<file path="config.mk">
export PLATFORM = asap7
export DESIGN_NAME = tmvp_job_arbiter
export DESIGN_NICKNAME = d
export VERILOG_FILES = /design/src/rtl/tmvp_job_arbiter.sv
export SDC_FILE = /design/constraint.sdc
export NUM_CORES = 1
export LEC_CHECK = 0
export ABC_CLOCK_PERIOD_IN_PS = 260
export BUFFER_PORTS_ARGS = -buffer_cell BUFx2_ASAP7_75t_R
export CORE_AREA = 1.5 1.5 8.3 8.5
export CORNER = TC
export DETAILED_ROUTE_END_ITERATION = 8
export DIE_AREA = 0 0 9.8 10
export RECOVER_POWER = 50
export SYNTH_ARGS = -nofsm -noshare
export SYNTH_HDL_FRONTEND = slang
export SYNTH_SLANG_ARGS = --single-unit
</file>
<file path="constraint.sdc">
# times in ps, capacitances in fF
create_clock -name clk -period 260 [get_ports clk]
set_input_delay 13 -clock clk [delete_from_list [all_inputs] [get_ports clk]]
set_output_delay 13 -clock clk [all_outputs]
set_load 10 [all_outputs]
</file>
<file path="src/rtl/tmvp_job_arbiter.sv">
// Round-robin job arbiter for two requesters sharing one TMVP core; forwards the
// core result stream with a one-cycle latency. Optional RUN watchdog: TMVP_ARB_WATCHDOG_EN.
module tmvp_job_arbiter #(
    parameter int N              = 32,
    parameter int DATA_WIDTH     = 4,
    parameter int TIMEOUT_CYCLES = 1024
) (
    input  logic                         clk,
    input  logic                         reset,
    input  logic                         req0,
    input  logic                         req1,
    output logic                         gnt0,
    output logic                         gnt1,
    input  logic                         core_ready,
    output logic                         core_start,
    input  logic signed [DATA_WIDTH-1:0] core_tdata,
    input  logic                         core_tvalid,
    output logic signed [DATA_WIDTH-1:0] m_tdata,
    output logic                         m_tvalid,
    output logic                         m_tid,
    output logic                         m_tlast,
    output logic                         busy,
    output logic                         err_timeout
);

    localparam int CW = $clog2(N) + 1;

    typedef enum logic [1:0] {IDLE, START, RUN, DONE} state_t;

    state_t        state;
    logic [CW-1:0] beat_cnt;
    logic          last_winner;
    logic          beat;
    logic          last_beat;
    logic          win1;
    logic          wd_fire;

    assign beat      = (state == RUN) && core_tvalid;
    assign last_beat = beat && (beat_cnt == CW'(N - 1));
    // Requester 1 wins when alone, or when both ask and requester 0 won last time.
    assign win1      = req1 && (!req0 || last_winner == 1'b0);

`ifdef TMVP_ARB_WATCHDOG_EN
    localparam int WW = $clog2(TIMEOUT_CYCLES) + 1;
    logic [WW-1:0] wd_cnt;
    assign wd_fire = (state == RUN) && !core_tvalid && (wd_cnt == WW'(TIMEOUT_CYCLES - 1));
`else
    assign wd_fire     = 1'b0;
    assign err_timeout = 1'b0;
`endif

    // NOTE: async reset clears every register so outputs drop in the same cycle reset rises.
    always_ff @(posedge clk or posedge reset) begin
        if (reset) begin
            state       <= IDLE;
            beat_cnt    <= '0;
            last_winner <= 1'b1;
            gnt0        <= 1'b0;
            gnt1        <= 1'b0;
            core_start  <= 1'b0;
            busy        <= 1'b0;
            m_tvalid    <= 1'b0;
            m_tdata     <= '0;
            m_tid       <= 1'b0;
            m_tlast     <= 1'b0;
`ifdef TMVP_ARB_WATCHDOG_EN
            wd_cnt      <= '0;
            err_timeout <= 1'b0;
`endif
        end else begin
            // NOTE: non-blocking throughout, so every branch sees pre-edge values.
            core_start <= 1'b0;
            m_tvalid   <= beat;
            m_tdata    <= beat ? core_tdata : '0;
            m_tid      <= beat && gnt1;
            m_tlast    <= last_beat;
`ifdef TMVP_ARB_WATCHDOG_EN
            err_timeout <= 1'b0;
`endif
            case (state)
                IDLE: begin
                    if ((req0 || req1) && core_ready) begin
                        state      <= START;
                        gnt0       <= !win1;
                        gnt1       <= win1;
                        core_start <= 1'b1;
                        busy       <= 1'b1;
                        beat_cnt   <= '0;
                    end
                end
                START: begin
                    state <= RUN;
`ifdef TMVP_ARB_WATCHDOG_EN
                    wd_cnt <= '0;
`endif
                end
                RUN: begin
                    if (beat) begin
                        beat_cnt <= beat_cnt + 1'b1;
                    end
`ifdef TMVP_ARB_WATCHDOG_EN
                    wd_cnt <= beat ? '0 : wd_cnt + 1'b1;
`endif
                    if (last_beat || wd_fire) begin
                        state       <= DONE;
                        gnt0        <= 1'b0;
                        gnt1        <= 1'b0;
                        last_winner <= gnt1;
`ifdef TMVP_ARB_WATCHDOG_EN
                        err_timeout <= wd_fire;
`endif
                    end
                end
                DONE: begin
                    state <= IDLE;
                    busy  <= 1'b0;
                end
                default: state <= IDLE;
            endcase
        end
    end

endmodule

</file>
==> results of run 1 <==
repair_timing:
| item | 4_1_cts | 5_1_grt |
|---|---|---|
| resized for setup | 0 | 0 |
| setup buffers | 0 | 0 |
| hold buffers | 12 | 0 |
| hold endpoints to repair | 12 | 0 |
per-stage QoR:
| step | cell area [µm²] | worst slack [ps] | power (W) | instances |
|---|---|---|---|---|
| floorplan | 14.03 | 7.385 | 0.0002574 | 109 |
| global placement | 17.50 | 23.68 | 0.0002986 | 185 |
| detailed placement | 17.50 | 20.47 | 0.0003003 | 185 |
| CTS | 18.66 | 13.63 | 0.0003440 | 201 |
| global route | 18.63 | 7.908 | 0.0003532 | 201 |
| finish | 18.63 | 15.37 | 0.0003403 | 201 |
final cells by class:
type	instances	area (µm²)	share of cell area (%)
Inverter	25	1.094	5.869
Multi-Input combinational cell	41	4.287	23.00
Clock buffer	3	0.2187	1.174
Tie cell	21	0.9185	4.930
Timing Repair Buffer	40	3.003	16.12
Clock inverter	1	0.07290	0.3912
Sequential cell	20	7.582	40.69
Tap cell	50	1.458	7.825
layout by cell type (no fill, tap or decap):
cell type / instances
AOI21x1: 2
OR3x1: 4
TIELOx1: 1
NAND2x1: 6
INVx1: 25
OR5x1: 1
TIEHIx1: 20
AND3x1: 1
OR5x2: 1
AO32x1: 1
AND2x4: 1
NOR2x1: 1
OR4x1: 2
BUFx3: 6
OA211x2: 6
BUFx2: 37
DFFASRHQNx1: 20
AND2x2: 5
AO21x1: 3
INVx3: 1
OA21x2: 2
XOR2x2: 1
OAI22x1: 2
OAI21x1: 2
worst min-delay path: stages:
cell and delay, ps:
BUFx2 16, AND3x1 17, AO32x1 23
flip-flops by register name, indices dropped and copies added, names as in the netlist:
register	flops
beat_cnt	6
busy	1
core_start	1
gnt0	1
gnt1	1
last_winner	1
m_tdata	4
m_tid	1
m_tlast	1
m_tvalid	1
state	2
power by group:
part | switching, W | internal, W | leakage (nW) | total (W)
logic | 0.000115 | 0.0000678 | 8.52 | 0.000182
clock network | 0.0000289 | 0.0000136 | 0.281 | 0.0000425
registers | 0.00000990 | 0.000105 | 3.16 | 0.000115
logic make-up after synthesis:
family / share of synthesized area, %
buffers and inverters: 9.392
and+or+nand+nor: 15.80
DFF: 57.46
AOI/OAI and AO/OA: 15.47
other: 0.6630
xor gates and xnor gates: 1.215
how the worst max path moves through the flow:
stage,from,endpoint,slack [ps],cells past startpoint
floorplan,beat_cnt[1],gnt0,7,4
global placement,beat_cnt[2],gnt0,24,4
detailed placement,beat_cnt[2],gnt0,20,4
CTS,beat_cnt[2],gnt0,14,4
global route,beat_cnt[2],gnt0,8,4
finish,beat_cnt[2],gnt0,15,4
per-layer routing:
layer  GRT usage (%)  up-vias
M7                 0        -
M6                 0        0
M5             1.510        0
M4             1.347       16
M3             6.190       56
M2             6.907      505
M1                 -      384
==> out/qor.txt, run 1 <==
Top post-synthesis cells by area: DFFASRHQNx1, INVx1, OA211x2, NAND2x1, AND2x2
Area leader, netlist: DFFASRHQNx1
Total GRT Usage: 3.267%
Hold Crit Start: core_ready
Fin util: 40.90%
M3 Wirelength: 113 µm
CTS tree: built
CP max stage cell: OR5x2
CP arrival: 289 ps
WL M2: 95 µm
Min-Delay Path Depth: 3
Slew @ Worst Pin: 71.03 ps
Post-synth ARST share: 100.0%
Buf/Inv on CP: 0
Minimum hold slack: 2.155 ps
Layout Area Growth over Synthesis: 41.21%
Nets@finish: 162
Fillers: 241
Max Cap Violations: 0
Cell Pwr Density: 18,260 nW/µm²
Clock Pin Slew Worst Setup and Hold Paths: 36 ps
Routed Antenna Nets: 0
Worst Reg-to-Reg Cells: 4
Final Hold Viols: 0
Average via count per standard cell: 4.781
Root buffer selected by CTS: BUFx2
Worst vdd ir: 2.892 mV
Mean Syn Cell Area: 0.1466 µm²
Setup TNS: 0 ps
Final Skew: 3.860 ps
Slowest stage delay, CP: 68 ps
Largest net degree at the start of global routing: 14
Status: finished clean
Synth Instances: 90
Drt wl/cell: 1.194 µm
CP endpoint kind: register
Standard-cell rows: 25
Top delay family on crit path: simple AND/OR/NAND/NOR gates
Initial detailed-routing violation count: 18
Hold Path Sink: gnt0
RSZ-0062 raised after global routing: false
Core ar.: 45.56 µm²
WL M4: 19 µm
Yosys warning count: 1
DP Wirelength: 198.8 µm
Reg2Reg Setup Slack: 15 ps
First-pass GRT wire length: 417 µm
Seq/Total Area, Yosys: 57.46%
Final Critical Period: 244.6 ps
Final setup fails: 0
RD Place Congestion: 0.4733
Number of global-route vias before repair: 952
CP max FO: 5
Cell chain of the critical path: OR5x1 -> OR5x2 -> AND2x4 -> AO32x1
Synth cell types: 22
Hold Crit Class: input pin to register
Htree depth: 1
Sink Count: 20
Routed WL: 240 µm
Top-area cell type share of the netlist area: 57.46%
Synth top cells by count: INVx1, DFFASRHQNx1, NAND2x1, OA211x2, AND2x2
Vias: 961
Share of layout cells above drive strength 1: 39.74%
Ant. Diodes: 0
Max Slew Vio Count: 0
Die footprint: 98.00 µm²
TritonRoute pass-1 iters: 2
Critical Path RT: 304 ps
Uppermost layer routed: M5
R2R Path End: gnt0
Number of buffers created by CTS: 3
Gr ovfl total: 0
Worst rel slew slack: 77.80%
Synthesized flop and latch total: 20
Post-route DRC: 0
Leakage: 11.97 nW
F_max: 4.088 GHz
Final period utilization: 94.09%
Worst R2R Start: beat_cnt[2]
Cell with the most instances after synthesis: INVx1
Die Y-Extent: 10 µm
Initial Utilization: 28.96%
Clk buf depth: 2
Worst-Skew Late Latency: 47 ps
Port-buffer cells: 20
Num ports: 22
Ys flop type: DFFASRHQNx1
Post-synthesis cell area: 13.20 µm²
Worst Setup Start Kind: register
Chip width: 9.800 µm
WS Path Type: register to register
(Power assumes the default switching activity.)
==> run 2: changes to the inputs <==
Settings changed: ABC_CLOCK_PERIOD_IN_PS 260 to 280, GPL_TIMING_DRIVEN from default to 0.
Clock period 260 ps to 280 ps, I/O delays scaled along.
==> run 2 against run 1 <==
Effect of this change:
- critical path depth unchanged
- hold slack improved by 0.82 ps
- design area decreased by 3.1%
- non-clock buffer count decreased by 8
- setup slack got worse by 7.1 ps
- power decreased by 8.2%
- critical path type unchanged
- count of clock-buffer cells in the layout increased by 1
- wire length decreased by 3.8%
- first-iteration DRC count increased by 39%
- global-route usage decreased by 0.19 points
- flip-flop and latch count unchanged
- sequential power about the same
==> out/qor.txt, run 2 (same netlist as run 1, synthesis figures left out) <==
Sw frac: 44.25% (was 45.10%)
DP Wirelength: 186.2 µm (was 198.8 µm)
Routed Antenna Nets: 0 (unchanged)
Clock Pin Slew Worst Setup and Hold Paths: 35 ps (was 36 ps)
Final Skew: 4.318 ps (was 3.860 ps)
Finished Layout Cells: 193 (was 201)
Largest net degree at the start of global routing: 21 (was 14)
Final Hold Viols: 0 (unchanged)
Final Critical Period: 271.7 ps (was 244.6 ps)
Setup TNS: 0 ps (unchanged)
M3 Wirelength: 114 µm (was 113 µm)
CP startpoint: beat_cnt[1] (was beat_cnt[2])
Clk buf depth: 2 (unchanged)
Layout Area Growth over Synthesis: 36.90% (was 41.21%)
Reg with most FFs: beat_cnt (unchanged)
Clock group share of total power: 15.5% (was 12.5%)
Sink Count: 20 (unchanged)
Nets@finish: 154 (was 162)
Number of buffers created by CTS: 3 (unchanged)
Commonest non-fill, non-tap cell in the layout: BUFx2 (unchanged)
WL M2: 88 µm (was 95 µm)
CP max FO: 6 (was 5)
Leakage: 11.12 nW (was 11.97 nW)
Hold Crit Class: input pin to async pin (was input pin to register)
R2R Path End: gnt0 (unchanged)
Worst-Skew Late Latency: 47 ps (about the same)
Worst rel slew slack: 47.27% (was 77.80%)
First-pass GRT wire length: 396 µm (was 417 µm)
Standard-cell rows: 25 (unchanged)
Routed WL: 231 µm (was 240 µm)
Num ports: 22 (unchanged)
Initial detailed-routing violation count: 25 (was 18)
Max Cap Violations: 0 (unchanged)
Average via count per standard cell: 4.762 (was 4.781)
Port-buffer cells: 20 (unchanged)
Highest-count cells in the layout ignoring fill and taps: BUFx2, INVx1, DFFASRHQNx1, TIEHIx1 (unchanged)
Die Y-Extent: 10 µm (unchanged)
Fin util: 39.65% (was 40.90%)
WS Path Type: register to register (unchanged)
Uppermost layer routed: M5 (unchanged)
Top Registers: beat_cnt (6), m_tdata (4), state (2) (unchanged)
CP endpoint kind: register (unchanged)
Critical Path RT: 323 ps (was 304 ps)
Minimum hold slack: 2.977 ps (was 2.155 ps)
F_max: 3.680 GHz (was 4.088 GHz)
Gr ovfl total: 0 (unchanged)
Share of layout cells above drive strength 1: 36.36% (was 39.74%)
Critical Path End: gnt0 (unchanged)
Max reg flops: 6 (unchanged)
Worst vdd ir: 2.605 mV (was 2.892 mV)
Sequential share of power: 37.1% (was 33.9%)
CTS tree: built (unchanged)
Final period utilization: 97.05% (was 94.09%)
Post-CTS Setup Inserts: 0 (unchanged)
Status: finished clean (unchanged)
Combinational share of power: 47.4% (was 53.6%)
Worst Reg-to-Reg Cells: 4 (unchanged)
Slew @ Worst Pin: 168.7 ps (was 71.03 ps)
Max Slew Vio Count: 0 (unchanged)
RD Place Congestion: 0.4812 (was 0.4733)
CP arrival: 314 ps (was 289 ps)
Chip width: 9.800 µm (unchanged)
Reg2Reg Setup Slack: 8 ps (was 15 ps)
Design Power: 0.0003125 W (was 0.0003403 W)
RSZ-0062 raised after global routing: false (unchanged)
Initial Utilization: 28.96% (unchanged)
Worst Setup Start Kind: register (unchanged)
Fillers: 237 (was 241)
Core ar.: 45.56 µm² (unchanged)
Cell Pwr Density: 17,300 nW/µm² (was 18,260 nW/µm²)
Inst Count DP: 179 (was 185)
Root buffer selected by CTS: BUFx2 (unchanged)
Post-route DRC: 0 (unchanged)
Worst R2R Start: beat_cnt[1] (was beat_cnt[2])
Die footprint: 98.00 µm² (unchanged)
Total GRT Usage: 3.079% (was 3.267%)
Pint: 0.0001742 W (was 0.0001868 W)
Ant. Diodes: 0 (unchanged)
Vias: 919 (was 961)
Number of global-route vias before repair: 921 (was 952)
WL M4: 17 µm (was 19 µm)
Drt wl/cell: 1.197 µm (was 1.194 µm)
TritonRoute pass-1 iters: 2 (unchanged)
Final setup fails: 0 (unchanged)
Htree depth: 1 (unchanged)
Psw: 0.0001383 W (was 0.0001535 W)
## run 2: power by group through the flow
| stage | logic (W) | clock network [W] | registers, W |
|---|---|---|---|
| after floorplan | 0.000123 | 0 | 0.000116 |
| after global placement | 0.000145 | 0 | 0.000118 |
| after detailed placement | 0.000147 | 0 | 0.000118 |
| after CTS | 0.000149 | 0.0000496 | 0.000116 |
| after global routing | 0.000154 | 0.0000517 | 0.000118 |
| final | 0.000148 | 0.0000485 | 0.000116 |
## run 2: cell type report
cell class	instances	area [µm²]	area share [%]
multi-input combinational	41	4.287	23.73
timing repair buffer	30	2.187	12.11
tap	50	1.458	8.071
tie	21	0.9185	5.085
inverter	25	1.094	6.053
buffer	2	0.1458	0.8071
sequential	20	7.582	41.97
clock buffer	4	0.3937	2.179
## run 2: worst max-delay path: stages, from the launching register on
cell         delay, ps
DFFASRHQNx1         87
OR5x1               53
OR5x2               70
AND2x4              27
AO32x1              30
## run 2: timing repair
action,CTS,global route
gates resized for setup,0,0
hold buffers,10,0
hold endpoints to repair,5,0
endpoints found under the setup margin,0,0
## run 2: layer usage
metal / global-route usage (%) / vias to the layer above
M1: - / 368
M2: 6.366 / 482
M3: 5.967 / 54
M4: 1.429 / 15
M5: 1.251 / 0
M6: 0 / 0
M7: 0 / -
## run 2: worst min path at each step
stage,start,endpoint,cells after the start
floorplan,core_tdata[0],m_tdata[0],1
global placement,core_tdata[2],m_tdata[2],2
detailed placement,core_tdata[2],m_tdata[2],2
CTS,reset,m_tdata[2],2
global route,reset,m_tdata[2],2
finish,reset,m_tvalid,2
## run 2: stage by stage
step	setup WS, ps	instance area, µm²
6_report	8.251	18.06
5_1_grt	1.025	18.06
4_1_cts	9.793	18.06
3_5_place_dp	16.02	16.94
3_3_place_gp	17.52	16.94
2_1_floorplan	27.39	14.03
==> run 3: changes to the inputs <==
Settings changed: BUFFER_PORTS_ARGS -buffer_cell BUFx2_ASAP7_75t_R to -buffer_cell BUFx4_ASAP7_75t_R.
==> run 3 against run 2 <==
Effect of this change:
- critical path type unchanged
- clock skew decreased by 0.46 ps
- wire length decreased by 0.87%
- register-to-register slack improved by 4 ps
- setup slack improved by 3.6 ps
- flip-flop and latch count unchanged
- first-iteration DRC count increased by 32%
- cell count decreased by 3.1%
==> out/qor.txt, run 3 (same netlist as run 1, synthesis figures left out) <==
WL M4: 17 µm (unchanged)
F_max: 3.729 GHz (was 3.680 GHz)
Sw frac: 44.62% (was 44.25%)
Number of global-route vias before repair: 913 (was 921)
Cell Pwr Density: 16,930 nW/µm² (was 17,300 nW/µm²)
Commonest non-fill, non-tap cell in the layout: INVx1 (was BUFx2)
Layout Area Growth over Synthesis: 36.35% (was 36.90%)
Psw: 0.0001359 W (was 0.0001383 W)
Final Skew: 3.863 ps (was 4.318 ps)
M3 Wirelength: 112 µm (was 114 µm)
First-pass GRT wire length: 395 µm (was 396 µm)
Final Critical Period: 268.2 ps (was 271.7 ps)
Slowest stage delay, CP: 85 ps (was 87 ps)
Standard-cell rows: 25 (unchanged)
Worst Setup Start Kind: register (unchanged)
Top Registers: beat_cnt (6), m_tdata (4), state (2) (unchanged)
Share of layout cells above drive strength 1: 33.58% (was 36.36%)
WL M2: 87 µm (was 88 µm)
Cell chain of the critical path: OR5x1 -> OR5x2 -> AND2x4 -> AO32x1 (unchanged)
RSZ-0062 raised after global routing: false (unchanged)
Clk buf depth: 2 (unchanged)
Buf/Inv on CP: 0 (unchanged)
Worst setup margin: 11.82 ps (was 8.251 ps)
CP endpoint kind: register (unchanged)
Fillers: 251 (was 237)
Status: finished clean (unchanged)
Sequential share of power: 38.2% (was 37.1%)
Setup TNS: 0 ps (unchanged)
Sink Count: 20 (unchanged)
Post-CTS Setup Inserts: 0 (unchanged)
CP arrival: 309 ps (was 314 ps)
Port-buffer cells: 20 (unchanged)
Fin util: 39.49% (was 39.65%)
RD Place Congestion: 0.4729 (was 0.4812)
Drt wl/cell: 1.225 µm (was 1.197 µm)
Hold Crit Class: input pin to register (was input pin to async pin)
Worst vdd ir: 3.161 mV (was 2.605 mV)
Routed Antenna Nets: 0 (unchanged)
CTS tree: built (unchanged)
DP Wirelength: 186.8 µm (was 186.2 µm)
CTS Hold Buffers Added: 5 (was 10)
Core ar.: 45.56 µm² (unchanged)
Vias: 903 (was 919)
Pint: 0.0001687 W (was 0.0001742 W)
Ant. Diodes: 0 (unchanged)
Clock Pin Slew Worst Setup and Hold Paths: 31 ps (was 35 ps)
Design Power: 0.0003046 W (was 0.0003125 W)
Post-CTS Resized: 0 (unchanged)
Gr ovfl total: 0 (unchanged)
Clock group share of total power: 11.3% (was 15.5%)
Number of buffers created by CTS: 3 (unchanged)
Num ports: 22 (unchanged)
Worst-Skew Late Latency: 45 ps (was 47 ps)
Nets@finish: 149 (was 154)
Root buffer selected by CTS: BUFx2 (unchanged)
TritonRoute pass-1 iters: 2 (unchanged)
Leakage: 11.49 nW (was 11.12 nW)
Final Hold Viols: 0 (unchanged)
Final setup fails: 0 (unchanged)
Die Y-Extent: 10 µm (unchanged)
Htree depth: 1 (unchanged)
Slew @ Worst Pin: 167.4 ps (was 168.7 ps)
Die footprint: 98.00 µm² (unchanged)
Max Cap Violations: 0 (unchanged)
Highest-count cells in the layout ignoring fill and taps: INVx1, DFFASRHQNx1, TIEHIx1, BUFx4, BUFx2 (was BUFx2, INVx1, DFFASRHQNx1, TIEHIx1)
Routed WL: 229 µm (was 231 µm)
Largest net degree at the start of global routing: 21 (unchanged)
Post-route DRC: 0 (unchanged)
CP max FO: 6 (unchanged)
Worst rel slew slack: 47.68% (was 47.27%)
DP Worst Slack: 18.61 ps (was 16.02 ps)
Reg with most FFs: beat_cnt (unchanged)
Combinational share of power: 50.5% (was 47.4%)
Initial Utilization: 28.96% (unchanged)
Initial detailed-routing violation count: 33 (was 25)
CP max stage cell: DFFASRHQNx1 (unchanged)
Average via count per standard cell: 4.829 (was 4.762)
Max Slew Vio Count: 0 (unchanged)
Top delay family on crit path: simple AND/OR/NAND/NOR gates (unchanged)
Final period utilization: 95.78% (was 97.05%)
Chip width: 9.800 µm (unchanged)
Critical Path RT: 321 ps (was 323 ps)
Max reg flops: 6 (unchanged)
Total GRT Usage: 3.021% (was 3.079%)
WS Path Type: register to register (unchanged)
## run 3: cell types whose count changed in the layout (fill, tap and decap cells not counted), sizes merged
cell	previous run	this run
BUF	36	30
## run 3: layer usage
layer	up-vias	part of all wire, %	track usage (%)
M5	0	5.2	1.165
M3	40	49	6.222
M6	0	0	0
M2	491	38	5.893
M4	15	7.4	1.388
M1	357	-	-
M7	-	0	0
## run 3: path summary, 6_finish.rpt
check | slack [ps] | to | startpoint | cells past startpoint
setup / recovery | 12 | gnt0 | beat_cnt[1] | 4
setup reg to reg | 12 | gnt0 | beat_cnt[1] | 4
hold / removal | 5 | gnt0 | req1 | 3
min in group asynchronous | 12 | m_tdata[2] | reset | 2
hold reg to reg | 56 | beat_cnt[5] | beat_cnt[5] | 1
max in group asynchronous | 195 | last_winner | reset | 2
## run 3: worst register-to-register path, delay by kind of cell, from the launching register on
kind	cells	stage delay, ps
compound gates	1	30
simple gates	3	150
flops	1	85
## run 3: through the flow
stage / instance area (µm²) / std cells / hold WS, ps
global route: 17.99 / 187 / 3.141
floorplan: 14.03 / 109 / 20.81
CTS: 18.11 / 187 / 3.091
detailed placement: 17.53 / 179 / 45.82
finish: 17.99 / 187 / 4.899
global placement: 17.53 / 179 / 45.62
## run 3: final cells by class
class / count / area (µm²) / area share, %
Inverter: 25 / 1.094 / 6.078
Timing Repair Buffer: 25 / 2.289 / 12.72
Tie cell: 21 / 0.9185 / 5.105
Buffer: 2 / 0.1458 / 0.8104
Tap cell: 50 / 1.458 / 8.104
Clock buffer: 3 / 0.2187 / 1.216
Sequential cell: 20 / 7.582 / 42.14
Multi-Input combinational cell: 41 / 4.287 / 23.82
## run 3: power by group through the flow
stage / Combinational [W] / Sequential [W] / Clock (W)
CTS: 0.000157 / 0.000116 / 0.0000356
finish: 0.000154 / 0.000116 / 0.0000343
floorplan: 0.000123 / 0.000116 / 0
detailed placement: 0.000155 / 0.000119 / 0
global route: 0.000160 / 0.000118 / 0.0000376
global placement: 0.000154 / 0.000118 / 0
